==> src/rtl/s_axi_regfile_if.sv <==
// AXI4 single-beat register-slave bus bundle (AW/W/B/AR/R channels).
// The slave modport is the register bank's view; master is the initiator's view.
interface s_axi_regfile_if #(
    parameter int DATA_WIDTH = 32,
    parameter int ADDR_WIDTH = 32,
    parameter int ID_WIDTH   = 4
);
    logic [ID_WIDTH-1:0]     awid_i;
    logic [ADDR_WIDTH-1:0]   awaddr_i;
    logic                    awvalid_i;
    logic                    awready_o;
    logic [DATA_WIDTH-1:0]   wdata_i;
    logic [DATA_WIDTH/8-1:0] wstrb_i;
    logic                    wlast_i;
    logic                    wvalid_i;
    logic                    wready_o;
    logic [ID_WIDTH-1:0]     bid_o;
    logic [1:0]              bresp_o;
    logic                    bvalid_o;
    logic                    bready_i;
    logic [ID_WIDTH-1:0]     arid_i;
    logic [ADDR_WIDTH-1:0]   araddr_i;
    logic                    arvalid_i;
    logic                    arready_o;
    logic [ID_WIDTH-1:0]     rid_o;
    logic [DATA_WIDTH-1:0]   rdata_o;
    logic [1:0]              rresp_o;
    logic                    rlast_o;
    logic                    rvalid_o;
    logic                    rready_i;

    modport slave (
        input  awid_i, awaddr_i, awvalid_i, wdata_i, wstrb_i, wlast_i, wvalid_i,
               bready_i, arid_i, araddr_i, arvalid_i, rready_i,
        output awready_o, wready_o, bid_o, bresp_o, bvalid_o,
               arready_o, rid_o, rdata_o, rresp_o, rlast_o, rvalid_o
    );

    modport master (
        output awid_i, awaddr_i, awvalid_i, wdata_i, wstrb_i, wlast_i, wvalid_i,
               bready_i, arid_i, araddr_i, arvalid_i, rready_i,
        input  awready_o, wready_o, bid_o, bresp_o, bvalid_o,
               arready_o, rid_o, rdata_o, rresp_o, rlast_o, rvalid_o
    );
endinterface

==> src/rtl/s_axi_regfile.sv <==
// Parametrised AXI4 single-beat register bank with ID echo and SLVERR on out-of-range access.
// Define S_AXI_REGFILE_CHECKSUM_EN to expose a read-only XOR checksum word at index NUM_REGS.
module s_axi_regfile #(
    parameter int                    DATA_WIDTH  = 32,
    parameter int                    ADDR_WIDTH  = 32,
    parameter int                    NUM_REGS    = 8,
    parameter int                    ID_WIDTH    = 4,
    parameter logic [DATA_WIDTH-1:0] RESET_VALUE = '0
) (
    input  logic             clk,
    input  logic             areset,
    s_axi_regfile_if.slave   bus
);
    localparam int STRB_W = DATA_WIDTH / 8;
    localparam int OFFS   = $clog2(STRB_W);
    localparam int IDX_W  = (NUM_REGS > 1) ? $clog2(NUM_REGS) : 1;
    localparam logic [ADDR_WIDTH-1:0] NUM_REGS_A = ADDR_WIDTH'(NUM_REGS);
    localparam logic [1:0] RESP_OKAY   = 2'b00;
    localparam logic [1:0] RESP_SLVERR = 2'b10;

    logic [DATA_WIDTH-1:0] regs_q [NUM_REGS];
    logic [DATA_WIDTH-1:0] regs_d [NUM_REGS];

    logic                  has_aw_q, has_aw_d, has_w_q, has_w_d;
    logic [ADDR_WIDTH-1:0] awaddr_q, awaddr_d;
    logic [ID_WIDTH-1:0]   awid_q, awid_d;
    logic [DATA_WIDTH-1:0] wdata_q, wdata_d;
    logic [STRB_W-1:0]     wstrb_q, wstrb_d;
    logic                  bvalid_q, bvalid_d;
    logic [1:0]            bresp_q, bresp_d;
    logic [ID_WIDTH-1:0]   bid_q, bid_d;
    logic                  rvalid_q, rvalid_d;
    logic [1:0]            rresp_q, rresp_d;
    logic [ID_WIDTH-1:0]   rid_q, rid_d;
    logic [DATA_WIDTH-1:0] rdata_q, rdata_d;

    logic [ADDR_WIDTH-1:0] aw_idx, ar_idx;
    logic                  aw_hs, w_hs, ar_hs, commit, aw_in_range, ar_in_range;
    logic                  unused_wlast;

    assign unused_wlast   = bus.wlast_i;
    assign bus.awready_o  = !has_aw_q && !bvalid_q;
    assign bus.wready_o   = !has_w_q && !bvalid_q;
    assign bus.arready_o  = !rvalid_q;
    assign bus.bvalid_o   = bvalid_q;
    assign bus.bresp_o    = bresp_q;
    assign bus.bid_o      = bid_q;
    assign bus.rvalid_o   = rvalid_q;
    assign bus.rlast_o    = rvalid_q;
    assign bus.rresp_o    = rresp_q;
    assign bus.rid_o      = rid_q;
    assign bus.rdata_o    = rdata_q;

    // Byte offset bits are dropped; the remaining high bits must still fall below NUM_REGS.
    assign aw_idx      = awaddr_q >> OFFS;
    assign ar_idx      = bus.araddr_i >> OFFS;
    assign aw_in_range = aw_idx < NUM_REGS_A;
    assign ar_in_range = ar_idx < NUM_REGS_A;

    assign aw_hs  = bus.awvalid_i && bus.awready_o;
    assign w_hs   = bus.wvalid_i && bus.wready_o;
    assign ar_hs  = bus.arvalid_i && bus.arready_o;
    assign commit = has_aw_q && has_w_q && !bvalid_q;

`ifdef S_AXI_REGFILE_CHECKSUM_EN
    logic [DATA_WIDTH-1:0] csum;
    always_comb begin
        csum = '1;
        for (int r = 0; r < NUM_REGS; r++) csum = csum ^ regs_q[r];
    end
`endif

    always_comb begin
        has_aw_d = has_aw_q;
        has_w_d  = has_w_q;
        awaddr_d = awaddr_q;
        awid_d   = awid_q;
        wdata_d  = wdata_q;
        wstrb_d  = wstrb_q;
        bvalid_d = bvalid_q;
        bresp_d  = bresp_q;
        bid_d    = bid_q;
        for (int r = 0; r < NUM_REGS; r++) regs_d[r] = regs_q[r];

        if (bvalid_q && bus.bready_i) bvalid_d = 1'b0;
        if (aw_hs) begin
            has_aw_d = 1'b1;
            awaddr_d = bus.awaddr_i;
            awid_d   = bus.awid_i;
        end
        if (w_hs) begin
            has_w_d = 1'b1;
            wdata_d = bus.wdata_i;
            wstrb_d = bus.wstrb_i;
        end
        if (commit) begin
            has_aw_d = 1'b0;
            has_w_d  = 1'b0;
            bvalid_d = 1'b1;
            bid_d    = awid_q;
            bresp_d  = aw_in_range ? RESP_OKAY : RESP_SLVERR;
            for (int r = 0; r < NUM_REGS; r++) begin
                if (aw_in_range && aw_idx == ADDR_WIDTH'(r)) begin
                    for (int b = 0; b < STRB_W; b++) begin
                        if (wstrb_q[b]) regs_d[r][8*b +: 8] = wdata_q[8*b +: 8];
                    end
                end
            end
        end
    end

    // Reads sample regs_q, so a same-edge write commit is not yet visible.
    always_comb begin
        rvalid_d = rvalid_q;
        rresp_d  = rresp_q;
        rid_d    = rid_q;
        rdata_d  = rdata_q;
        if (rvalid_q && bus.rready_i) rvalid_d = 1'b0;
        if (ar_hs) begin
            rvalid_d = 1'b1;
            rid_d    = bus.arid_i;
            if (ar_in_range) begin
                rdata_d = regs_q[ar_idx[IDX_W-1:0]];
                rresp_d = RESP_OKAY;
`ifdef S_AXI_REGFILE_CHECKSUM_EN
            end else if (ar_idx == NUM_REGS_A) begin
                rdata_d = csum;
                rresp_d = RESP_OKAY;
`endif
            end else begin
                rdata_d = '0;
                rresp_d = RESP_SLVERR;
            end
        end
    end

    always_ff @(posedge clk or negedge areset) begin
        if (!areset) begin
            for (int r = 0; r < NUM_REGS; r++) regs_q[r] <= RESET_VALUE;
            has_aw_q <= 1'b0;
            has_w_q  <= 1'b0;
            awaddr_q <= '0;
            awid_q   <= '0;
            wdata_q  <= '0;
            wstrb_q  <= '0;
            bvalid_q <= 1'b0;
            bresp_q  <= '0;
            bid_q    <= '0;
            rvalid_q <= 1'b0;
            rresp_q  <= '0;
            rid_q    <= '0;
            rdata_q  <= '0;
        end else begin
            for (int r = 0; r < NUM_REGS; r++) regs_q[r] <= regs_d[r];
            has_aw_q <= has_aw_d;
            has_w_q  <= has_w_d;
            awaddr_q <= awaddr_d;
            awid_q   <= awid_d;
            wdata_q  <= wdata_d;
            wstrb_q  <= wstrb_d;
            bvalid_q <= bvalid_d;
            bresp_q  <= bresp_d;
            bid_q    <= bid_d;
            rvalid_q <= rvalid_d;
            rresp_q  <= rresp_d;
            rid_q    <= rid_d;
            rdata_q  <= rdata_d;
        end
    end
endmodule

==> src/flat_wrapper.sv <==
// flat-port wrapper written by rule: the top's interface ports become plain ports
module s_axi_regfile_flat 
#(
    parameter int                    DATA_WIDTH  = 32,
    parameter int                    ADDR_WIDTH  = 32,
    parameter int                    NUM_REGS    = 8,
    parameter int                    ID_WIDTH    = 4,
    parameter logic [DATA_WIDTH-1:0] RESET_VALUE = '0
)
  (clk, areset, bus_awid_i, bus_awaddr_i, bus_awvalid_i, bus_wdata_i, bus_wstrb_i, bus_wlast_i, bus_wvalid_i, bus_bready_i, bus_arid_i, bus_araddr_i, bus_arvalid_i, bus_rready_i, bus_awready_o, bus_wready_o, bus_bid_o, bus_bresp_o, bus_bvalid_o, bus_arready_o, bus_rid_o, bus_rdata_o, bus_rresp_o, bus_rlast_o, bus_rvalid_o);
  s_axi_regfile_if #(.DATA_WIDTH(DATA_WIDTH), .ADDR_WIDTH(ADDR_WIDTH), .ID_WIDTH(ID_WIDTH)) bus_i ();
  input  logic clk;
  input  logic areset;
  input wire logic [$bits(bus_i.awid_i)-1:0] bus_awid_i;
  input wire logic [$bits(bus_i.awaddr_i)-1:0] bus_awaddr_i;
  input wire logic [$bits(bus_i.awvalid_i)-1:0] bus_awvalid_i;
  input wire logic [$bits(bus_i.wdata_i)-1:0] bus_wdata_i;
  input wire logic [$bits(bus_i.wstrb_i)-1:0] bus_wstrb_i;
  input wire logic [$bits(bus_i.wlast_i)-1:0] bus_wlast_i;
  input wire logic [$bits(bus_i.wvalid_i)-1:0] bus_wvalid_i;
  input wire logic [$bits(bus_i.bready_i)-1:0] bus_bready_i;
  input wire logic [$bits(bus_i.arid_i)-1:0] bus_arid_i;
  input wire logic [$bits(bus_i.araddr_i)-1:0] bus_araddr_i;
  input wire logic [$bits(bus_i.arvalid_i)-1:0] bus_arvalid_i;
  input wire logic [$bits(bus_i.rready_i)-1:0] bus_rready_i;
  output wire logic [$bits(bus_i.awready_o)-1:0] bus_awready_o;
  output wire logic [$bits(bus_i.wready_o)-1:0] bus_wready_o;
  output wire logic [$bits(bus_i.bid_o)-1:0] bus_bid_o;
  output wire logic [$bits(bus_i.bresp_o)-1:0] bus_bresp_o;
  output wire logic [$bits(bus_i.bvalid_o)-1:0] bus_bvalid_o;
  output wire logic [$bits(bus_i.arready_o)-1:0] bus_arready_o;
  output wire logic [$bits(bus_i.rid_o)-1:0] bus_rid_o;
  output wire logic [$bits(bus_i.rdata_o)-1:0] bus_rdata_o;
  output wire logic [$bits(bus_i.rresp_o)-1:0] bus_rresp_o;
  output wire logic [$bits(bus_i.rlast_o)-1:0] bus_rlast_o;
  output wire logic [$bits(bus_i.rvalid_o)-1:0] bus_rvalid_o;
  assign bus_i.awid_i = bus_awid_i;
  assign bus_i.awaddr_i = bus_awaddr_i;
  assign bus_i.awvalid_i = bus_awvalid_i;
  assign bus_i.wdata_i = bus_wdata_i;
  assign bus_i.wstrb_i = bus_wstrb_i;
  assign bus_i.wlast_i = bus_wlast_i;
  assign bus_i.wvalid_i = bus_wvalid_i;
  assign bus_i.bready_i = bus_bready_i;
  assign bus_i.arid_i = bus_arid_i;
  assign bus_i.araddr_i = bus_araddr_i;
  assign bus_i.arvalid_i = bus_arvalid_i;
  assign bus_i.rready_i = bus_rready_i;
  assign bus_awready_o = bus_i.awready_o;
  assign bus_wready_o = bus_i.wready_o;
  assign bus_bid_o = bus_i.bid_o;
  assign bus_bresp_o = bus_i.bresp_o;
  assign bus_bvalid_o = bus_i.bvalid_o;
  assign bus_arready_o = bus_i.arready_o;
  assign bus_rid_o = bus_i.rid_o;
  assign bus_rdata_o = bus_i.rdata_o;
  assign bus_rresp_o = bus_i.rresp_o;
  assign bus_rlast_o = bus_i.rlast_o;
  assign bus_rvalid_o = bus_i.rvalid_o;
  s_axi_regfile #(.DATA_WIDTH(DATA_WIDTH), .ADDR_WIDTH(ADDR_WIDTH), .NUM_REGS(NUM_REGS), .ID_WIDTH(ID_WIDTH), .RESET_VALUE(RESET_VALUE)) u_core (.clk(clk), .areset(areset), .bus(bus_i));
endmodule
==> config.mk <==
export PLATFORM = ihp-sg13g2
export DESIGN_NAME = s_axi_regfile_flat
export DESIGN_NICKNAME = d
export VERILOG_FILES = /design/src/rtl/s_axi_regfile_if.sv /design/src/rtl/s_axi_regfile.sv /design/src/flat_wrapper.sv
export SDC_FILE = /design/constraint.sdc
export NUM_CORES = 1
export LEC_CHECK = 0
export BUFFER_PORTS_ARGS = -buffer_cell sg13g2_buf_4
export CAP_MARGIN = 20
export CORE_ASPECT_RATIO = 2
export CORE_MARGIN = 22
export CORE_UTILIZATION = 55
export CTS_CLUSTER_DIAMETER = 200
export DETAILED_ROUTE_END_ITERATION = 16
export PLACE_DENSITY = 0.8
export RECOVER_POWER = 50
export REMOVE_ABC_BUFFERS = 1
export SLEW_MARGIN = 25
export SYNTH_ARGS = -nofsm -noshare
export SYNTH_HDL_FRONTEND = slang
export SYNTH_SLANG_ARGS = --single-unit
export TNS_END_PERCENT = 5
==> constraint.sdc <==
create_clock -name clk -period 1.6 [get_ports clk]
set_input_delay 0.16 -clock clk [delete_from_list [all_inputs] [get_ports clk]]
set_output_delay 0.16 -clock clk [all_outputs]
set_load 0.02 [all_outputs]
==> results of run 1 <==
==> layer usage <==
metal,vias to the layer above,global-route usage [%]
Metal1,5041,-
Metal2,4565,23.7
Metal3,95,12.6
Metal4,2,0.144
Metal5,-,0
==> path summary, 6_finish.rpt <==
path                                  startpoint                    end  slack, ns  cells past startpoint
max in group asynchronous                 areset     u_core.regs_q[195]       0.52                      4
hold / removal                    bus_wstrb_i[2]      u_core.wstrb_q[2]       0.05                      3
hold reg to reg            u_core.bus.rdata_o[3]  u_core.bus.rdata_o[3]       0.28                      2
setup reg to reg              u_core.awaddr_q[6]      u_core.regs_q[43]        0.1                      6
setup / recovery              u_core.awaddr_q[6]      u_core.regs_q[43]        0.1                      6
min in group asynchronous                 areset     u_core.wdata_q[18]       0.28                      1
==> synthesized netlist by cell type <==
library cell,instances
dfrbpq_1,372
mux2_1,330
buf_1,66
mux4_1,64
nand2_1,43
o21ai_1,39
nor4_2,35
nor2b_1,33
a21oi_1,32
buf_8,23
buf_4,20
buf_2,11
nor4_1,9
inv_1,7
or4_1,5
nand4_1,4
nor2_1,3
or2_1,3
and2_1,2
nand2b_1,2
nand3_1,2
a21o_1,1
nand3b_1,1
nor3_1,1
tielo,1
==> per-stage QoR <==
step,cell area [sq um],instances,setup TNS [ns],setup slack (ns),hold WS (ns)
after floorplan,29100,990,-237.01,-0.953,0.234
after global placement,33500,1362,0,0.0995,0.275
after detailed placement,33500,1362,0,0.0500,0.278
after CTS,36100,1421,0,0.0297,0.00470
after global routing,36000,1425,0,0.00457,0.0116
final,36000,1425,0,0.0955,0.0475
==> state kept, by name, indices dropped and copies added (netlist names), 4 cells and up <==
signal / count
u_core.bus.bid_o: 4
u_core.regs_q: 256
u_core.wstrb_q: 4
u_core.bus.rdata_o: 32
u_core.wdata_q: 32
u_core.awaddr_q: 30
u_core.awid_q: 4
u_core.bus.rid_o: 4
==> logic make-up (layout without fill, tap and decap cells) <==
family	count (synthesis)	count (layout)
other	1	2
AND/OR/NAND/NOR	143	143
AO/OA/AOI/OAI	72	72
flip-flops	372	372
multiplexers	394	394
buffers and inverters	127	442
==> cell type report <==
| class | count | share of cell area (%) |
|---|---|---|
| multi-input combinational | 609 | 30.0 |
| inverter | 7 | 0.106 |
| timing repair buffer | 377 | 11.9 |
| tie | 2 | 0.0404 |
| sequential | 372 | 50.7 |
| clock inverter | 1 | 0.0303 |
| clock buffer | 57 | 7.19 |
==> worst min-delay path, delay by kind of cell <==
kind	cells	cell delay, ns
and+or+nand+nor	1	0.03
buffers and inverters	1	0.06
AOI/OAI and AO/OA	1	0.04
==> where the power goes <==
part / switching [mW] / internal, mW / total (mW)
clock network: 2.64 / 5.18 / 7.82
registers: 0.389 / 14.0 / 14.4
logic: 1.44 / 1.34 / 2.78
total: 4.47 / 20.6 / 25.0
==> what timing repair did <==
| action | 4_1_cts | 5_1_grt |
|---|---|---|
| hold endpoints to repair | 1 | 3 |
| setup buffers | 0 | 1 |
| gates resized for setup | 0 | 3 |
| endpoints found under the setup margin | 0 | 87 |
| hold buffers | 1 | 3 |
==> summary.txt, run 1 <==
GRT
  • Initial antenna violation count: 0
  • Total gr overflow: 0
  • Pin count of the biggest net entering global routing: 9
  • Vias in the first global route: 10.6k
  • Total GRT Usage: a little under 9%
  • First-pass GRT wire length: slightly above 80000 um

Synth
  • Post-synthesis xor/xnor area fraction: 0%
  • Netlist cell types: 25
  • Simple logic cell fraction of the synthesized area: roughly 5.6%
  • Synth top area share: about three fifths
  • Cells after Synth: 1109
  • Mux cell area share after synthesis: between 20% and 30%
  • Synth warn: 1
  • Synth area leader: dfrbpq_1
  • Synth area leaders: dfrbpq_1 (60%), mux2_1 (20%), mux4_1 (8.0%)
  • Syn Std Cell Area: 30500 sq um
  • #FFs+latches synth: approximately 370
  • Post-Syn Area per Cell: about 27 sq um
  • Complex-gate fraction of the synthesized area: 2.16%
  • Largest family of logic cells by synthesized area: multiplexers
  • Sequential fraction of the synthesis area: about 60%

Layout
  • Fin util: around 66%
  • Most common cell after layout, fill and taps aside: dfrbpq_1
  • Multi-input gate area: ~11000 sq um
  • Share of cells above drive strength 1: between 20% and 30%
  • Final #Nets: roughly 1.5k
  • Ant diodes: 0
  • Layout fillers: around 2.3k
  • Leading cell types in the layout, fill and taps excluded: dfrbpq_1 (372), mux2_1 (330), buf_1 (181)
  • Area growth syn-to-layout: 18.0%
  • FF/Latch Area: about 18000 sq um

Worst setup path
  • Worst-path cell chain: or4_1 > or4_1 > buf_2 > nor4_2 > buf_2 > mux2_1
  • CP delay by family, top: simple AND/OR/NAND/NOR gates
  • Startpoint types: flop
  • Worst path bufs/invs: 2
  • CP max stage delay: between 0.2 and 0.3 ns
  • CP arrival: about 1.7 ns
  • CP endpoint kind: flop
  • CP required: around 1.8 ns
  • Critical path type: flop to flop
  • Slowest CP cell: or4_1
  • Critical-path maximum fanout: 8

Clock tree
  • CTS root buffer: buf_16
  • Clock transition at the registers of the reported paths: approximately 0.020 ns
  • H-tree levels: 3
  • Sink Count: between 300 and 400
  • Clock latency at the later pin of the worst-skew pair: between 0.2 and 0.3 ns
  • CTS max path bufs: 3
  • Num CTS Buffers: 56
  • TritonCTS clock tree: done

Placed design
  • Global placement routability congestion: roughly 0.57
  • IO buf count: about 160
  • HPWL after DPL: ~39000 um

Routing
  • Final ANT Viol Nets: 0
  • DRC Markers: 0
  • Routed len/inst: about 37 um
  • Metal3 wire len: between 20000 and 25000 um
  • Highest routed metal layer: Metal5
  • Initial DRC count: between 300 and 400
  • Metal4 WL: about 610 um
  • Drt total wl: between 50000 and 60000 um
  • TritonRoute pass-1 iters: 4
  • Wl on Metal2: 30400 um
  • Vias per inst: around 6.8
  • Via count: between 9k and 10k

Floorplanning
  • Die area: 79300 sq um
  • Starting density of the core: a little under three fifths
  • Core box area: ~55000 sq um
  • Die W: 210 um
  • IO Pins: 166
  • Die Ht: about 380 um
  • TAP cells: 0
  • Row Count: a little under 90

Power
  • Pwr Total: 25.0 mW
  • Max IR drop VDD: roughly 8.4 mV
  • Pleak: between 1000 and 1500 nW
  • Pwr Density: 697 nW/um^2

STA
  • Achievable frequency: 665 MHz
  • RSZ-0062 raised after global routing: false
  • Endpoints failing setup: 0
  • Worst-margin pin slew: between 0.3 and 0.4 ns
  • Max Slew Vio Count: 0
  • Final worst path period need: 1.50 ns
  • Final worst path period share: a little over nine tenths
  • Max-fanout violation count: 0
  • Clk_skew: 0.00773 ns
  • Final hold viol count: 0
  • Max-slew headroom: 87.3%

Min path
  • HP Class: input port to flop

Run
  • Max capacitance violation total: 0

Status
  • Status: completed
Note: power is estimated with default switching activity, not from simulation.
==> inputs of run 2 (changes only) <==
- ABC_CLOCK_PERIOD_IN_PS: not set -> 1600
- PLACE_DENSITY: 0.8 -> 0.9
==> summary.txt, run 2 (synthesis gave the netlist of run 1 again) <==
STA
  • Final worst slack: 0.0650 ns (-0.0305 ns)
  • Worst-margin pin slew: 0.332 ns (+0.0141 ns)
  • Clk_skew: 0.00703 ns (-0.000700 ns)
  • Max-slew headroom: 86.8% (-0.56 points)
  • Final hold viol count: 0 (unchanged)
  • Endpoints failing setup: 0 (unchanged)
  • Max Slew Vio Count: 0 (unchanged)
  • Max-fanout violation count: 0 (unchanged)
  • Final worst path period share: 95.9% (+1.9 points)
  • Final worst path period need: 1.53 ns (+0.0305 ns)
  • Achievable frequency: 651 MHz (-2.0%)
  • RSZ-0062 raised after global routing: false

Layout
  • Fin util: 65.5% (-0.34 points)
  • Area growth syn-to-layout: 17.4%
  • Share of cells above drive strength 1: 20.7% (+0.72 points)
  • Final non-filler cell total: 1419 (-0.42%)
  • Layout fillers: 2224 (-3.6%)
  • Most common cell after layout, fill and taps aside: dfrbpq_1
  • Top reg by flops: u_core.regs_q
  • Max reg flops: 256 (unchanged)
  • Final #Nets: 1535 (-0.39%)
  • Ant diodes: 0 (unchanged)
  • Leading cell types in the layout, fill and taps excluded: dfrbpq_1 (372), mux2_1 (330), buf_1 (171)

Worst setup path
  • CP required: 1.75 ns (about the same)
  • Reg2Reg Depth: 5 (-1)
  • Slowest CP cell: or4_1
  • Critical Path Source: u_core.awaddr_q[7]
  • Worst-path cell chain: or4_1 > or4_1 > nor4_2 > buf_2 > mux2_1
  • Reg-to-reg slack, setup: 0.07 ns (-0.03 ns)
  • CP arrival: 1.68 ns (+0.02 ns)
  • CP endpoint kind: flop
  • Startpoint types: flop
  • Reg-to-Reg Start: u_core.awaddr_q[7]
  • Critical-path maximum fanout: 8 (unchanged)
  • Reg2reg end: u_core.regs_q[190]
  • CP max stage delay: 0.39 ns (+0.13 ns)
  • Critical path type: flop to flop
  • Most used cell, CP: or4_1
  • Critical Path Sink: u_core.regs_q[190]

Placed design
  • HPWL after DPL: 41100 um (+4.9%)
  • Pre-CTS WS: -0.0101 ns (-0.0601 ns)
  • Placed insts: 1356 (-0.44%)
  • Global placement routability congestion: 0.579 (+1.2%)
  • IO buf count: 158 (unchanged)

Floorplanning
  • Die area: 79300 sq um (unchanged)
  • Starting density of the core: 55.8% (unchanged)
  • Die Ht: 377 um (unchanged)
  • Row Count: 87 (unchanged)
  • Core box area: 54600 sq um (unchanged)
  • Die W: 210 um (unchanged)
  • IO Pins: 166 (unchanged)
  • TAP cells: 0 (unchanged)

GRT
  • First-pass GRT wire length: 82800 um (+2.7%)
  • Vias in the first global route: 10.7k (+0.99%)
  • Total gr overflow: 0 (unchanged)
  • Pin count of the biggest net entering global routing: 9 (unchanged)
  • Initial antenna violation count: 0 (unchanged)
  • Total GRT Usage: 9.09% (+0.29 points)

Run
  • Max capacitance violation total: 0 (unchanged)

Power
  • Max IR drop VDD: 6.27 mV (-25%)
  • Pwr Total: 25.1 mW (+0.32%)
  • Pwr Density: 702 nW/um^2 (+0.83%)
  • Pleak: 1500 nW (+1.6%)

Clock tree
  • Clock transition at the registers of the reported paths: 0.02 ns (about the same)
  • Num CTS Buffers: 56 (unchanged)
  • Sink Count: 372 (unchanged)
  • TritonCTS clock tree: done
  • Clock latency at the later pin of the worst-skew pair: 0.27 ns (about the same)
  • CTS root buffer: buf_16
  • H-tree levels: 3 (unchanged)
  • CTS max path bufs: 3 (unchanged)

Routing
  • DRC Markers: 0 (unchanged)
  • Drt total wl: 54700 um (+4.3%)
  • Final ANT Viol Nets: 0 (unchanged)
  • Routed len/inst: 38.6 um (+4.8%)
  • TritonRoute pass-1 iters: 5 (+1)
  • Vias per inst: 7.15 (+5.0%)
  • Initial DRC count: 506 (+30%)
  • Via count: 10.2k (+4.6%)

Status
  • Status: completed

Min path
  • HP Class: input port to flop
[run 2: cell count changes in the layout (fill, tap and decap cells not counted), sizes merged]
cell	change
buf	-3
dlygate4sd3	-3
[run 2: final cells by class]
type / instances / area [sq um] / share of cell area, %
Sequential cell: 372 / 18200 / 51.0
Multi-Input combinational cell: 609 / 10800 / 30.2
Clock buffer: 57 / 2590 / 7.23
Timing Repair Buffer: 371 / 4090 / 11.4
Tie cell: 2 / 14.5 / 0.0406
Inverter: 7 / 38.1 / 0.107
Clock inverter: 1 / 10.9 / 0.0304
[run 2: repair_timing]
action	CTS	global route
pin swaps	1	2
setup endpoints to repair	41	196
hold buffers	0	1
setup buffers	2	2
resized for setup	2	9
endpoints found under the hold margin	0	1
[run 2: metrics by stage]
step	instance area, sq um	hold slack, ns	setup TNS [ns]
floorplan	29100	0.234	-237.01
global placement	33300	0.275	0
detailed placement	33300	0.278	-0.0282
CTS	35900	0.00596	0
global route	35800	0.000670	0
finish	35800	0.0443	0
[run 2: metal layers]
metal	vias to the layer above	part of all wire, %	GRT usage [%]	wire length, um
Metal1	5028	-	-	-
Metal2	4925	58	25.4	31700
Metal3	197	39	12.3	21500
Metal4	0	2.8	0.144	1540
Metal5	-	0	0	0
[run 2: critical path, delay by kind of cell (launching register included)]
kind	cells	cell delay, ns
buf+inv	1	0.20
simple gates	3	0.81
mux	1	0.20
flops	1	0.18
[run 2: report_power, final]
group	internal (mW)	switching, mW
logic	1.38	1.50
clock network	5.18	2.59
registers	14.0	0.413
total	20.6	4.51
[run 2: how the worst min path moves through the flow]
stage | start | to | slack, ns | cells past startpoint
after global placement | u_core.bus.rdata_o[24] | u_core.bus.rdata_o[24] | 0.27 | 2
final | bus_rready_i | u_core.bus.rlast_o | 0.04 | 2
after floorplan | bus_bready_i | u_core.bus.bvalid_o | 0.23 | 1
after detailed placement | u_core.bus.rdata_o[24] | u_core.bus.rdata_o[24] | 0.28 | 2
after CTS | bus_rready_i | u_core.bus.rlast_o | 0.006 | 2
after global routing | bus_rready_i | u_core.bus.rlast_o | 0.0007 | 2
==> inputs of run 3 (changes only) <==
- CORE_ASPECT_RATIO: 2 -> 1.4
==> summary.txt, run 3 (synthesis gave the netlist of run 1 again) <==
Worst setup path
  • Critical path type: flop to flop
  • CP arrival: 1.74 ns (+0.06 ns)
  • Critical-path maximum fanout: 8 (unchanged)
  • CP endpoint kind: flop
  • CP required: 1.79 ns (+0.04 ns)
  • Reg2Reg Depth: 7 (+2)
  • Startpoint types: flop

GRT
  • Total GRT Usage: 9.25% (+0.16 points)
  • Vias in the first global route: 10.9k (+1.5%)
  • Pin count of the biggest net entering global routing: 9 (unchanged)
  • First-pass GRT wire length: 84100 um (+1.6%)
  • Total gr overflow: 0 (unchanged)
  • Initial antenna violation count: 0 (unchanged)

Clock tree
  • TritonCTS clock tree: done
  • CTS root buffer: buf_8
  • Sink Count: 372 (unchanged)
  • Num CTS Buffers: 56 (unchanged)
  • Clock transition at the registers of the reported paths: 0.03 ns (about the same)
  • CTS max path bufs: 3 (unchanged)
  • H-tree levels: 3 (unchanged)
  • Clock latency at the later pin of the worst-skew pair: 0.32 ns (+0.05 ns)

Floorplanning
  • Row Count: 73 (-16%)
  • IO Pins: 166 (unchanged)
  • TAP cells: 0 (unchanged)
  • Die area: 78400 sq um (-1.2%)
  • Die Ht: 323 um (-14%)
  • Starting density of the core: 55.6% (-0.22 points)
  • Die W: 243 um (+15%)
  • Core box area: 54800 sq um (+0.40%)

STA
  • Clk_skew: 0.00946 ns (+0.00243 ns)
  • Final worst path period need: 1.55 ns (+0.0148 ns)
  • Max-slew headroom: 87.3% (+0.57 points)
  • Max Slew Vio Count: 0 (unchanged)
  • Worst-margin pin slew: 0.318 ns (-0.0144 ns)
  • Final hold viol count: 0 (unchanged)
  • Setup TNS: 0 ns (unchanged)
  • Final worst path period share: 96.9% (+0.92 points)
  • Achievable frequency: 645 MHz (-0.95%)
  • Max-fanout violation count: 0 (unchanged)
  • Endpoints failing setup: 0 (unchanged)

Routing
  • DRC Markers: 0 (unchanged)
  • Initial DRC count: 590 (+17%)
  • Vias per inst: 7.03 (-1.7%)
  • Via count: 10.5k (+3.1%)
  • TritonRoute pass-1 iters: 4 (-1)
  • Drt total wl: 57100 um (+4.3%)
  • Routed len/inst: 38.3 um (-0.60%)
  • Final ANT Viol Nets: 0 (unchanged)

Run
  • Max capacitance violation total: 0 (unchanged)

Layout
  • Area growth syn-to-layout: 20.5%
  • Most common cell after layout, fill and taps aside: dfrbpq_1
  • Max reg flops: 256 (unchanged)
  • Share of cells above drive strength 1: 20.1% (-0.57 points)
  • Multi-input gate area: 10800 sq um (-0.12%)
  • Fin util: 67.0% (+1.5 points)
  • Layout fillers: 2113 (-5.0%)
  • Final #Nets: 1605 (+4.6%)
  • Final non-filler cell total: 1489 (+4.9%)
  • Leading cell types in the layout, fill and taps excluded: dfrbpq_1 (372), mux2_1 (330), buf_4 (179)
  • Ant diodes: 0 (unchanged)
  • Top reg by flops: u_core.regs_q
  • Design area: 36700 sq um (+2.7%)
  • FF/Latch Area: 18200 sq um (unchanged)

Placed design
  • Placed Area: 33400 sq um (+0.26%)
  • IO buf count: 158 (unchanged)
  • Global placement routability congestion: 0.565 (-2.4%)
  • Placed insts: 1364 (+0.59%)
  • HPWL after DPL: 39700 um (-3.4%)

Power
  • Pwr Density: 676 nW/um^2 (-3.7%)
  • Max IR drop VDD: 7.47 mV (+19%)
  • Pleak: 1480 nW (-0.93%)

Min path
  • Cell count of the worst hold path: 2 (unchanged)
  • HP Class: input port to flop

Status
  • Status: completed
-- run 3: final timing paths --
kind,startpoint,endpoint,slack [ns]
max reg2reg,u_core.bus.bvalid_o,u_core.regs_q[102],0.05
min in group asynchronous,areset,u_core.wdata_q[5],0.19
min reg2reg,u_core.bus.rdata_o[22],u_core.bus.rdata_o[22],0.28
max,u_core.bus.bvalid_o,u_core.regs_q[102],0.05
min,bus_wdata_i[7],u_core.wdata_q[7],0.04
max in group asynchronous,areset,u_core.bus.rid_o[3],0.61
-- run 3: timing repair --
action	in CTS	in global routing
setup endpoints to repair	0	197
endpoints found under the hold margin	7	58
hold buffers	7	58
setup buffers	0	2
gates resized for setup	0	5
-- run 3: per-stage QoR --
step                      setup WS (ns)  hold slack (ns)  power, mW
after floorplan                  -0.953            0.234       16.0
after global placement           0.0998            0.278       17.3
after detailed placement         0.0528            0.279       17.4
after CTS                        0.0130         0.000518       24.7
after global routing            -0.0390         -0.00113       25.5
final                            0.0503           0.0361       24.8
-- run 3: final cells by class --
| cell class | instances | area share, % |
|---|---|---|
| inverters | 7 | 0.104 |
| multi-input cells | 609 | 29.4 |
| repair buffers | 441 | 14.3 |
| clock buffers | 57 | 6.50 |
| tie cells | 2 | 0.0395 |
| flip-flops and latches | 372 | 49.6 |
| clock inverters | 1 | 0.0296 |
-- run 3: worst max-delay path, stage by stage (launching register included) --
cell and delay (ns):
dfrbpq_1 0.21, nand3b_1 0.16, buf_4 0.12, or4_1 0.21
buf_2 0.16, nor4_2 0.16, buf_2 0.20, mux2_1 0.20
-- run 3: power breakdown --
part	internal (mW)	total, mW	switching (mW)
Combinational	1.49	3.05	1.57
Sequential	14.0	14.5	0.428
Clock	4.75	7.33	2.57
-- run 3: routing by layer --
layer / vias to the layer above / GRT usage [%] / wire length [um]
Metal1: 5179 / - / -
Metal2: 5065 / 24.7 / 32100
Metal3: 219 / 13.3 / 22900
Metal4: 5 / 0.234 / 1990
Metal5: - / 0 / 68
